--- src/rtl/bus_arbiter_param_if.sv ---
// bus_arbiter_param_if: request/grant bundle between the bus masters and the
// arbiter. The master modport is the requester side; the slave modport is
// the side the arbiter plugs into.
interface bus_arbiter_param_if #(
  parameter int NUM_MASTERS = 2
);
  localparam int ID_W = (NUM_MASTERS > 2) ? $clog2(NUM_MASTERS) : 1;

  logic [NUM_MASTERS-1:0] breq;
  logic [NUM_MASTERS-1:0] bgrant;
  logic [ID_W-1:0]        bgrant_id;
  logic                   bus_busy;
  logic                   preempt;

  modport master (
    output breq,
    input  bgrant,
    input  bgrant_id,
    input  bus_busy,
    input  preempt
  );

  modport slave (
    input  breq,
    output bgrant,
    output bgrant_id,
    output bus_busy,
    output preempt
  );
endinterface

--- src/rtl/bus_arbiter_param.sv ---
// bus_arbiter_param: N-master system bus arbiter, fixed priority (master 0
// highest) or round-robin. The owner keeps the bus for its whole tenure; one
// dead cycle separates consecutive owners.
// Optional tenure limit with forced release: define ARB_TENURE_LIMIT_EN.
module bus_arbiter_param #(
  parameter int NUM_MASTERS = 2,
  parameter int RR_MODE     = 0,
  parameter int MAX_TENURE  = 16
) (
  input  logic               clk,
  input  logic               rstn,
  bus_arbiter_param_if.slave bus
);

  localparam int ID_W = (NUM_MASTERS > 2) ? $clog2(NUM_MASTERS) : 1;

  if (NUM_MASTERS < 2 || NUM_MASTERS > 16 || MAX_TENURE < 1 || MAX_TENURE > 255) begin : g_param_check
    $error("bus_arbiter_param: parameter out of range");
  end

  typedef enum logic [1:0] {
    IDLE,
    OWNED,
    TURN
  } state_t;

  state_t                 state_q, state_d;
  logic [NUM_MASTERS-1:0] grant_q, grant_d;
  logic [ID_W-1:0]        id_q, id_d;
  logic                   busy_q, busy_d;
  logic [ID_W-1:0]        ptr_q, ptr_d;

  logic [NUM_MASTERS-1:0] req_eff;
  logic                   owner_req;
  logic                   win_found;
  logic [ID_W-1:0]        win_idx;
  logic [ID_W-1:0]        cand;

  assign owner_req = |(bus.breq & grant_q);

`ifdef ARB_TENURE_LIMIT_EN
  localparam logic [7:0] TENURE_LAST = 8'(MAX_TENURE - 1);

  logic [7:0]             tenure_q, tenure_d;
  logic [NUM_MASTERS-1:0] mask_q, mask_d;
  logic                   preempt_q, preempt_d;
  logic                   others_req;

  assign others_req  = |(bus.breq & ~grant_q);
  // A master that was just forced off sits out the arbitration that follows.
  assign req_eff     = bus.breq & ~mask_q;
  assign bus.preempt = preempt_q;
`else
  assign req_eff     = bus.breq;
  assign bus.preempt = 1'b0;
`endif

  assign bus.bgrant    = grant_q;
  assign bus.bgrant_id = id_q;
  assign bus.bus_busy  = busy_q;

  // Pick the winner among eligible requests: lowest index, or first at/above the RR pointer.
  always_comb begin
    win_found = 1'b0;
    win_idx   = '0;
    cand      = '0;
    for (int i = 0; i < NUM_MASTERS; i++) begin
      if (RR_MODE != 0) begin
        cand = ID_W'((int'(ptr_q) + i) % NUM_MASTERS);
        if (!win_found && req_eff[cand]) begin
          win_found = 1'b1;
          win_idx   = cand;
        end
      end else if (!win_found && req_eff[i]) begin
        win_found = 1'b1;
        win_idx   = ID_W'(i);
      end
    end
  end

  // Next-state and next-output logic; the closing edge of TURN is also an arbitration point.
  always_comb begin
    state_d = state_q;
    grant_d = grant_q;
    id_d    = id_q;
    busy_d  = busy_q;
    ptr_d   = ptr_q;
`ifdef ARB_TENURE_LIMIT_EN
    tenure_d  = tenure_q;
    mask_d    = mask_q;
    preempt_d = 1'b0;
`endif
    case (state_q)
      IDLE, TURN: begin
        state_d = IDLE;
`ifdef ARB_TENURE_LIMIT_EN
        mask_d = '0;
`endif
        if (win_found) begin
          state_d = OWNED;
          grant_d = NUM_MASTERS'(1) << win_idx;
          id_d    = win_idx;
          busy_d  = 1'b1;
          if (RR_MODE != 0) begin
            ptr_d = (win_idx == ID_W'(NUM_MASTERS - 1)) ? '0 : win_idx + ID_W'(1);
          end
`ifdef ARB_TENURE_LIMIT_EN
          tenure_d = '0;
`endif
        end
      end
      OWNED: begin
        if (!owner_req) begin
          state_d = TURN;
          grant_d = '0;
          id_d    = '0;
          busy_d  = 1'b0;
        end
`ifdef ARB_TENURE_LIMIT_EN
        else if (tenure_q == TENURE_LAST && others_req) begin
          state_d   = TURN;
          grant_d   = '0;
          id_d      = '0;
          busy_d    = 1'b0;
          preempt_d = 1'b1;
          mask_d    = grant_q;
        end else if (tenure_q != TENURE_LAST) begin
          tenure_d = tenure_q + 8'd1;
        end
`endif
      end
      default: begin
        state_d = IDLE;
        grant_d = '0;
        id_d    = '0;
        busy_d  = 1'b0;
      end
    endcase
  end

  // State and registered outputs; reset clears the bus immediately.
  always_ff @(posedge clk or negedge rstn) begin
    if (!rstn) begin
      state_q <= IDLE;
      grant_q <= '0;
      id_q    <= '0;
      busy_q  <= 1'b0;
      ptr_q   <= '0;
    end else begin
      state_q <= state_d;
      grant_q <= grant_d;
      id_q    <= id_d;
      busy_q  <= busy_d;
      ptr_q   <= ptr_d;
    end
  end

`ifdef ARB_TENURE_LIMIT_EN
  // Tenure counter, one-shot arbitration mask and preempt pulse.
  always_ff @(posedge clk or negedge rstn) begin
    if (!rstn) begin
      tenure_q  <= '0;
      mask_q    <= '0;
      preempt_q <= 1'b0;
    end else begin
      tenure_q  <= tenure_d;
      mask_q    <= mask_d;
      preempt_q <= preempt_d;
    end
  end
`endif

endmodule
--- src/flat_wrapper.sv ---
// flat-port wrapper written by rule: the top's interface ports become plain ports
module bus_arbiter_param_flat 
#(
  parameter int NUM_MASTERS = 2,
  parameter int RR_MODE     = 0,
  parameter int MAX_TENURE  = 16
)
  (clk, rstn, bus_breq, bus_bgrant, bus_bgrant_id, bus_bus_busy, bus_preempt);
  bus_arbiter_param_if #(.NUM_MASTERS(NUM_MASTERS)) bus_i ();
  input  logic clk;
  input  logic rstn;
  input wire logic [$bits(bus_i.breq)-1:0] bus_breq;
  output wire logic [$bits(bus_i.bgrant)-1:0] bus_bgrant;
  output wire logic [$bits(bus_i.bgrant_id)-1:0] bus_bgrant_id;
  output wire logic [$bits(bus_i.bus_busy)-1:0] bus_bus_busy;
  output wire logic [$bits(bus_i.preempt)-1:0] bus_preempt;
  assign bus_i.breq = bus_breq;
  assign bus_bgrant = bus_i.bgrant;
  assign bus_bgrant_id = bus_i.bgrant_id;
  assign bus_bus_busy = bus_i.bus_busy;
  assign bus_preempt = bus_i.preempt;
  bus_arbiter_param #(.NUM_MASTERS(NUM_MASTERS), .RR_MODE(RR_MODE), .MAX_TENURE(MAX_TENURE)) u_core (.clk(clk), .rstn(rstn), .bus(bus_i));
endmodule
--- config.mk ---
export PLATFORM = ihp-sg13g2
export DESIGN_NAME = bus_arbiter_param_flat
export DESIGN_NICKNAME = d
export VERILOG_FILES = /design/src/rtl/bus_arbiter_param_if.sv /design/src/rtl/bus_arbiter_param.sv /design/src/flat_wrapper.sv
export SDC_FILE = /design/constraint.sdc
export NUM_CORES = 1
export LEC_CHECK = 0
export ABC_AREA = 1
export BUFFER_PORTS_ARGS = -buffer_cell sg13g2_buf_2
export CAP_MARGIN = 20
export CORE_AREA = 24 24 87 90
export CTS_CLUSTER_SIZE = 8
export DETAILED_ROUTE_END_ITERATION = 8
export DIE_AREA = 0 0 111 114
export GPL_TIMING_DRIVEN = 0
export HOLD_SLACK_MARGIN = 0.02
export PLACE_DENSITY = 0.3
export SYNTH_ARGS = -nofsm -noshare
export SYNTH_HDL_FRONTEND = slang
export SYNTH_SLANG_ARGS = --single-unit
--- constraint.sdc ---
create_clock -name clk -period 1.04 [get_ports clk]
set_input_delay 0 -clock clk [delete_from_list [all_inputs] [get_ports clk]]
set_output_delay 0 -clock clk [all_outputs]
set_load 0.02 [all_outputs]
==> results of run 1 <==
[through the flow]
| step | worst slack (ns) | power (mW) | instances | cell area (sq um) | utilization (%) |
|---|---|---|---|---|---|
| floorplan | 0.406 | 0.518 | 28 | 443 | - |
| global placement | 0.404 | 0.596 | 35 | 506 | 13.3 |
| detailed placement | 0.410 | 0.595 | 35 | 506 | 13.3 |
| CTS | 0.390 | 0.706 | 39 | 539 | 14.2 |
| global route | 0.342 | 0.745 | 39 | 539 | 14.2 |
| finish | 0.405 | 0.693 | 39 | 539 | 14.2 |
[per-layer routing]
metal	up-vias	track usage (%)
Metal5	-	0
Metal3	0	2.44
Metal4	0	0
Metal2	84	2.28
Metal1	107	-
[area by class of cell]
type                    instances  area [sq um]  area share [%]
plain buffers                   2          14.5            2.69
inverters                       2          16.3            3.03
multi-input cells              18           160            29.6
flip-flops and latches          5           245            45.5
tie cells                       1          7.26            1.35
repair buffers                  7          63.5            11.8
clock inverters                 1          5.44            1.01
clock buffers                   3          27.2            5.05
[sequential cells by signal (all words and copies together) (netlist names)]
name,cells
u_core.bus.bgrant,2
u_core.state_q,2
u_core.bus.bus_busy,1
[final timing paths]
path / depth (start not counted) / end / slack, ns
worst max-delay path: 6 / u_core.bus.bus_busy / 0.41
worst min-delay path: 3 / u_core.bus.bgrant[0] / 0.05
worst max register to register: 6 / u_core.bus.bus_busy / 0.41
worst min register to register: 2 / u_core.bus.bus_busy / 0.29
max in group asynchronous: 1 / u_core.bus.bus_busy / 0.94
min in group asynchronous: 1 / u_core.bus.bgrant[0] / 0.08
[power by group through the flow]
stage | combinational, mW | sequential [mW] | clock, mW
2_1_floorplan | 0.0987 | 0.420 | 0
3_3_place_gp | 0.196 | 0.400 | 0
3_5_place_dp | 0.196 | 0.399 | 0
4_1_cts | 0.197 | 0.396 | 0.113
5_1_grt | 0.217 | 0.403 | 0.125
6_report | 0.189 | 0.395 | 0.109
[cells by family after synthesis]
kind of cell | share of synthesized area, %
buffers and inverters | 6.97
flip-flops | 55.3
other | 1.64
AND/OR/NAND/NOR | 34.0
AO/OA/AOI/OAI | 2.05
[synthesized netlist by cell type (all sizes together)]
cell type  number  area (sq um)
nand2          13           109
dfrbpq          5           245
buf             2          14.5
inv             2          16.3
nand3           1          9.07
nand3b          1          12.7
nor2            1          10.9
nor2b           1          9.07
o21ai           1          9.07
tielo           1          7.26
[worst min-delay path, cell delays in order]
cell,delay [ns]
sg13g2_buf_2,0.07
sg13g2_nand2_1,0.04
sg13g2_nand2_1,0.05
==> qor_table.md, run 1 <==
| Metric | This run |
|:---|:---|
| Max-fanout violation count | 0 |
| Share of synthesized area occupied by flip-flops and latches | 55.3% |
| Critical path's most frequent cell | sg13g2_nand2_2 |
| Worst path top cell family by delay | simple AND/OR/NAND/NOR gates |
| Drt wl/cell | 22.9 um |
| Post-CTS setup buffer count | 0 |
| Sequential Power Share | 57.0% |
| Fraction of power consumed by the clock network | 15.8% |
| Cell at the root of the clock tree | sg13g2_buf_2 |
| Proportion of layout cells with a drive suffix above 1 | 41.0% |
| Clock buffers created by TritonCTS | 3 |
| Period utilisation layout | 61.0% |
| 1st-iter DRT viols | 12 |
| Run status | finished clean |
| Iteration count of the initial detailed-routing pass | 2 |
| Chip width | 111 um |
| Post-detailed-routing wire length | 895 um |
| Final Max Slew Viols | 0 |
| Maximum cell stage delay along the critical path | 0.21 ns |
| Synth unique cells | 12 |
| Post-layout min period | 0.635 ns |
| Well Taps | 0 |
| Routed wire length on Metal3 | 501 um |
| Number of warning messages in the yosys log | 1 |
| Placeable core region | 3800 sq um |
| Highest-delay cell along the critical path | sg13g2_dfrbpq_1 |
| Data required, critical path | 1.06 ns |
| Kind of launch point of the worst setup path | flop |
| Worst Hold Launch | bus_breq[0] |
| Highest ir drop seen on vdd | 3.41 mV |
| Category of the critical setup timing path | reg2reg |
| GRT Total Usage | 1.19% |
| Die area | 12700 sq um |
| CTS Hold Bufs | 0 |
| Detailed Place HPWL | 748 um |
| Mapped Area | 443 sq um |
| Internal cell power | 500 uW |
| Total buffers and inverters traversed by the critical path | 0 |
| Unrepaired setup endpoints after global routing | false |
| Wire length of the first global-routing pass | 1.39 mm |
| Uppermost routed layer | Metal3 |
| Final count of hold timing violations | 0 |
| Number of antenna violations at the first check in global routing | 0 |
| Max_cap viols | 0 |
| Aggregate negative setup slack | 0 ns |
| Beginning of the critical path | u_core.bus.bgrant[1] |
| Register bit total from synthesis | 5 |
| CP Capture Type | flop |
| Initial core utilization | 11.6% |
| Std-Cell Rows | 16 |
| Maximum clock skew at final layout | 0.00422 ns |
| Gate Count Post-Synth | 28 |
| Pin count of the biggest net entering global routing | 6 |
| Later-pin clock latency in the skew report | 0.14 ns |
| Clock transition at path regs | 0.04 ns |
| Clk sink count | 5 |
| Highest-count cells in the layout ignoring fill and taps | 10 x sg13g2_buf_2, 9 x sg13g2_nand2_1, 5 x sg13g2_dfrbpq_1, 4 x sg13g2_nand2_2 |
| Number of inserted filler cells in the final layout | 297 |
| Static power due to leakage | 203 nW |
| DRT Metal2 WL | 394 um |
| Critical-path cell list | nand2_2 -> nand2_2 -> nand2_2 -> nand2_2 -> nand2_1 -> nand2_1 |
| Net count, final | 44 |
| Transition time at the pin with the least slew margin | 0.133 ns |
| Remaining Overflow, GRT | 0 |
| Arrival time at the worst endpoint | 0.66 ns |
| Maximum buffer depth of the clock tree | 2 |
| H-tree depth | 1 |
| Worst relative slew slack | 94.7% |
| Min-delay worst type | in2reg |
| Final-report setup violation count | 0 |
| Reg-to-Reg Start | u_core.bus.bgrant[1] |
| Height of the die | 114 um |
| IO Pins | 9 |
| Number of instances resized during post-cts repair | 0 |
| Comb power frac | 27.3% |
| Max Clk Rate | 1580 MHz |
| Leading cell type in the layout, fill and taps excluded | sg13g2_buf_2 |
| Vias in the first global route | 221 |
| Post-detailed-route count of antenna-violating nets | 0 |
| Worst-case hold slack | 0.0539 ns |
| Diodes inserted | 0 |
| Post-DR vias/cell | 4.90 |
| Switching power total | 193 uW |
| Overall via count from detail_route | 191 |
| Peak fanout along the critical path | 4 |
| Final estimated routing congestion in global placement | 0.470 |
| Clock tree from TritonCTS | built |
| Power per cell area | 1290 nW/um^2 |
| Quantity of I/O buffers inserted on ports | 7 |
| Synthesized netlist net count | 32 |
| Fraction of power spent switching nets | 27.8% |
| Area delta synth->final | 21.7% |
| Metal4 wire length | 0 um |
| Total DRC errors in the routed layout | 0 |
| Average size of a mapped cell | 15.8 sq um |
No activity file was read; power rests on OpenSTA's default activity.
==> run 2: changes to the inputs <==
- ABC_AREA: 1 -> 0
- clock period: 1.04 -> 0.8 ns (I/O delays scaled with it)
==> run 2 against run 1 <==
Compared with the run above:
- first-iteration DRC count down 33%
- clock power rose by 33%
- maximum frequency shrank 3.1%
- total power increased by 43%
- flip-flop and latch count unchanged
- clock skew up 0.0012 ns
- sequential share of layout area fell by 0.60 points
- cell area grew 1.3%
- register-to-register slack lost 0.26 ns
- core utilization grew 0.19 points
- critical path type unchanged
- critical endpoint is now u_core.bus.bgrant[1]
==> qor_table.md, run 2 <==
| Metric | This run | Change |
|:---|:---|:---|
| Worst slack at placement | 0.145 ns | -0.265 ns |
| Die area | 12700 sq um | unchanged |
| Final-report setup violation count | 0 | unchanged |
| Maximum buffer depth of the clock tree | 2 | unchanged |
| Clock transition at path regs | 0.04 ns | about the same |
| Drt wl/cell | 24.8 um | +7.9% |
| Highest-count cells in the layout ignoring fill and taps | 10 x sg13g2_buf_2, 5 x sg13g2_dfrbpq_1, 4 x sg13g2_a21oi_1 |  |
| Post-layout min period | 0.655 ns | +0.0205 ns |
| Average size of a mapped cell | 16.1 sq um | +1.6% |
| 1st-iter DRT viols | 8 | -4 |
| Number of inserted filler cells in the final layout | 301 | +1.3% |
| Leading cell type in the layout, fill and taps excluded | sg13g2_buf_2 |  |
| Total DRC errors in the routed layout | 0 | unchanged |
| Maximum clock skew at final layout | 0.00546 ns | +0.00124 ns |
| Pin count of the biggest net entering global routing | 8 | +2 |
| Post-CTS setup buffer count | 0 | unchanged |
| Wire length of the first global-routing pass | 1.48 mm | +6.8% |
| Total buffers and inverters traversed by the critical path | 0 | unchanged |
| Max Clk Rate | 1530 MHz | -3.1% |
| CTS Hold Bufs | 0 | unchanged |
| Synthesized netlist net count | 32 | unchanged |
| Total chip power | 989 uW | +43% |
| Height of the die | 114 um | unchanged |
| Capture instance of the worst register-to-register path | u_core.bus.bgrant[1] |  |
| Placeable core region | 3800 sq um | unchanged |
| Reg-to-Reg Start | u_core.state_q[0] |  |
| Final worst slack | 0.145 ns | -0.261 ns |
| Gate Count Post-Synth | 28 | unchanged |
| Category of the critical setup timing path | reg2reg |  |
| Number of instances resized during post-cts repair | 0 | unchanged |
| Arrival time at the worst endpoint | 0.68 ns | +0.02 ns |
| Post-detailed-routing wire length | 966 um | +7.9% |
| H-tree depth | 1 | unchanged |
| Most frequent cell after synthesis | sg13g2_dfrbpq_1 |  |
| Initial core utilization | 11.8% | +0.19 points |
| Unrepaired setup endpoints after global routing | false |  |
| Cell at the root of the clock tree | sg13g2_buf_2 |  |
| Later-pin clock latency in the skew report | 0.15 ns | about the same |
| Max_cap viols | 0 | unchanged |
| Data required, critical path | 0.82 ns | -0.24 ns |
| Final estimated routing congestion in global placement | 0.483 | +2.6% |
| Cells taking the most area after synthesis | sg13g2_dfrbpq_1 54%, sg13g2_a21oi_1 8.1%, sg13g2_and2_1 4.0% |  |
| Clock tree from TritonCTS | built |  |
| Run status | finished clean |  |
| Most frequent cells after synthesis | 5 x sg13g2_dfrbpq_1, 4 x sg13g2_a21oi_1 |  |
| Highest-delay cell along the critical path | sg13g2_dfrbpq_1 |  |
| Number of cell instances on the worst register-to-register path | 3 | -3 |
| Kind of launch point of the worst setup path | flop |  |
| Portion of synthesized cell area occupied by the leading cell type | 54.4% | -0.89 points |
| Maximum cell stage delay along the critical path | 0.25 ns | +0.04 ns |
| Iteration count of the initial detailed-routing pass | 2 | unchanged |
| Peak fanout along the critical path | 7 | +3 |
| Clk sink count | 5 | unchanged |
| Well Taps | 0 | unchanged |
| Share of synthesized area occupied by flip-flops and latches | 54.4% | -0.89 points |
| CP Capture Type | flop |  |
| Vias in the first global route | 235 | +6.3% |
| Worst-case hold slack | 0.0712 ns | +0.0173 ns |
| Highest ir drop seen on vdd | 5.82 mV | +71% |
| Post-detailed-route count of antenna-violating nets | 0 | unchanged |
| Net count, final | 44 | unchanged |
| Library cell occupying the most area in the post-synthesis netlist | sg13g2_dfrbpq_1 |  |
| GRT Total Usage | 1.20% | +0.0082 points |
| Aggregate negative setup slack | 0 ns | unchanged |
| Area delta synth->final | 21.4% |  |
| Max-fanout violation count | 0 | unchanged |
| Predominant post-synthesis flop cell | sg13g2_dfrbpq_1 |  |
| Synth unique cells | 15 | +3 |
| Proportion of layout cells with a drive suffix above 1 | 28.2% | -13 points |
| Register bit total from synthesis | 5 | unchanged |
| Clock buffers created by TritonCTS | 3 | unchanged |
| Worst path top cell family by delay | flip-flops |  |
| Period utilisation layout | 81.9% | +21 points |
| Chip width | 111 um | unchanged |
| Diodes inserted | 0 | unchanged |
| Mapped Area | 450 sq um | +1.6% |
| Overall via count from detail_route | 203 | +6.3% |
| Transition time at the pin with the least slew margin | 0.128 ns | -0.00448 ns |
| Number of warning messages in the yosys log | 1 | unchanged |
| Worst relative slew slack | 94.9% | +0.18 points |
| Power per cell area | 1810 nW/um^2 | +41% |
| Final count of hold timing violations | 0 | unchanged |
| Min-delay worst type | in2async |  |
| Remaining Overflow, GRT | 0 | unchanged |
| Post-DR vias/cell | 5.21 | +6.3% |
| Quantity of I/O buffers inserted on ports | 7 | unchanged |
| Critical-path cell list | nor2b_2 -> nand2_1 -> o21ai_1 |  |
| Static power due to leakage | 202 nW | -0.69% |
| Reg2Reg Setup Slack | 0.14 ns | -0.26 ns |
| Std-Cell Rows | 16 | unchanged |
| Number of antenna violations at the first check in global routing | 0 | unchanged |
| Final Max Slew Viols | 0 | unchanged |
| IO Pins | 9 | unchanged |
[run 2: cell type report]
| class | count | area, sq um | share of cell area, % |
|---|---|---|---|
| buffer | 2 | 14.5 | 2.66 |
| sequential | 5 | 245 | 44.9 |
| tie | 1 | 7.26 | 1.33 |
| clock buffer | 3 | 27.2 | 4.98 |
| inverter | 1 | 5.44 | 0.997 |
| clock inverter | 1 | 5.44 | 0.997 |
| timing repair buffer | 7 | 63.5 | 11.6 |
| multi-input combinational | 19 | 178 | 32.6 |
[run 2: worst reg2reg max path, delay by kind of cell (launching register included)]
kind	cells	stage delay, ns
DFF	1	0.25
and+or+nand+nor	2	0.21
AOI/OAI and AO/OA	1	0.08
[run 2: worst max path at each step]
stage,from,to,cells after the start
after detailed placement,u_core.bus.bgrant[0],u_core.bus.bus_busy,3
after floorplan,u_core.bus.bgrant[0],u_core.bus.bus_busy,3
after CTS,u_core.bus.bgrant[1],u_core.bus.bus_busy,3
after global routing,u_core.bus.bgrant[0],u_core.state_q[0],3
final,u_core.state_q[0],u_core.bus.bgrant[1],3
after global placement,u_core.bus.bgrant[0],u_core.bus.bus_busy,3
[run 2: cells by family after synthesis]
logic type	Yosys count	synth area share, %
and+or+nand+nor	11	21.8
buffers and inverters	3	4.44
AOI/OAI and AO/OA	8	17.7
other	1	1.61
DFF	5	54.4
[run 2: metal layers]
layer	global-route usage (%)	vias to the layer above	wire length (um)
Metal2	2.08	86	422
Metal3	2.61	0	544
Metal1	-	117	-
Metal5	0	-	0
Metal4	0	0	0
[run 2: power breakdown]
| group | total [mW] | switching [mW] | internal [mW] |
|---|---|---|---|
| Clock | 0.145 | 0.0679 | 0.0774 |
| Sequential | 0.572 | 0.0791 | 0.493 |
| Combinational | 0.271 | 0.136 | 0.135 |
| Total | 0.989 | 0.283 | 0.706 |
[run 2: stage by stage]
stage	util (%)	cell area, sq um	instances
2_1_floorplan	-	450	28
3_3_place_gp	13.5	513	35
3_5_place_dp	13.5	513	35
4_1_cts	14.4	546	39
5_1_grt	14.4	546	39
6_report	14.4	546	39
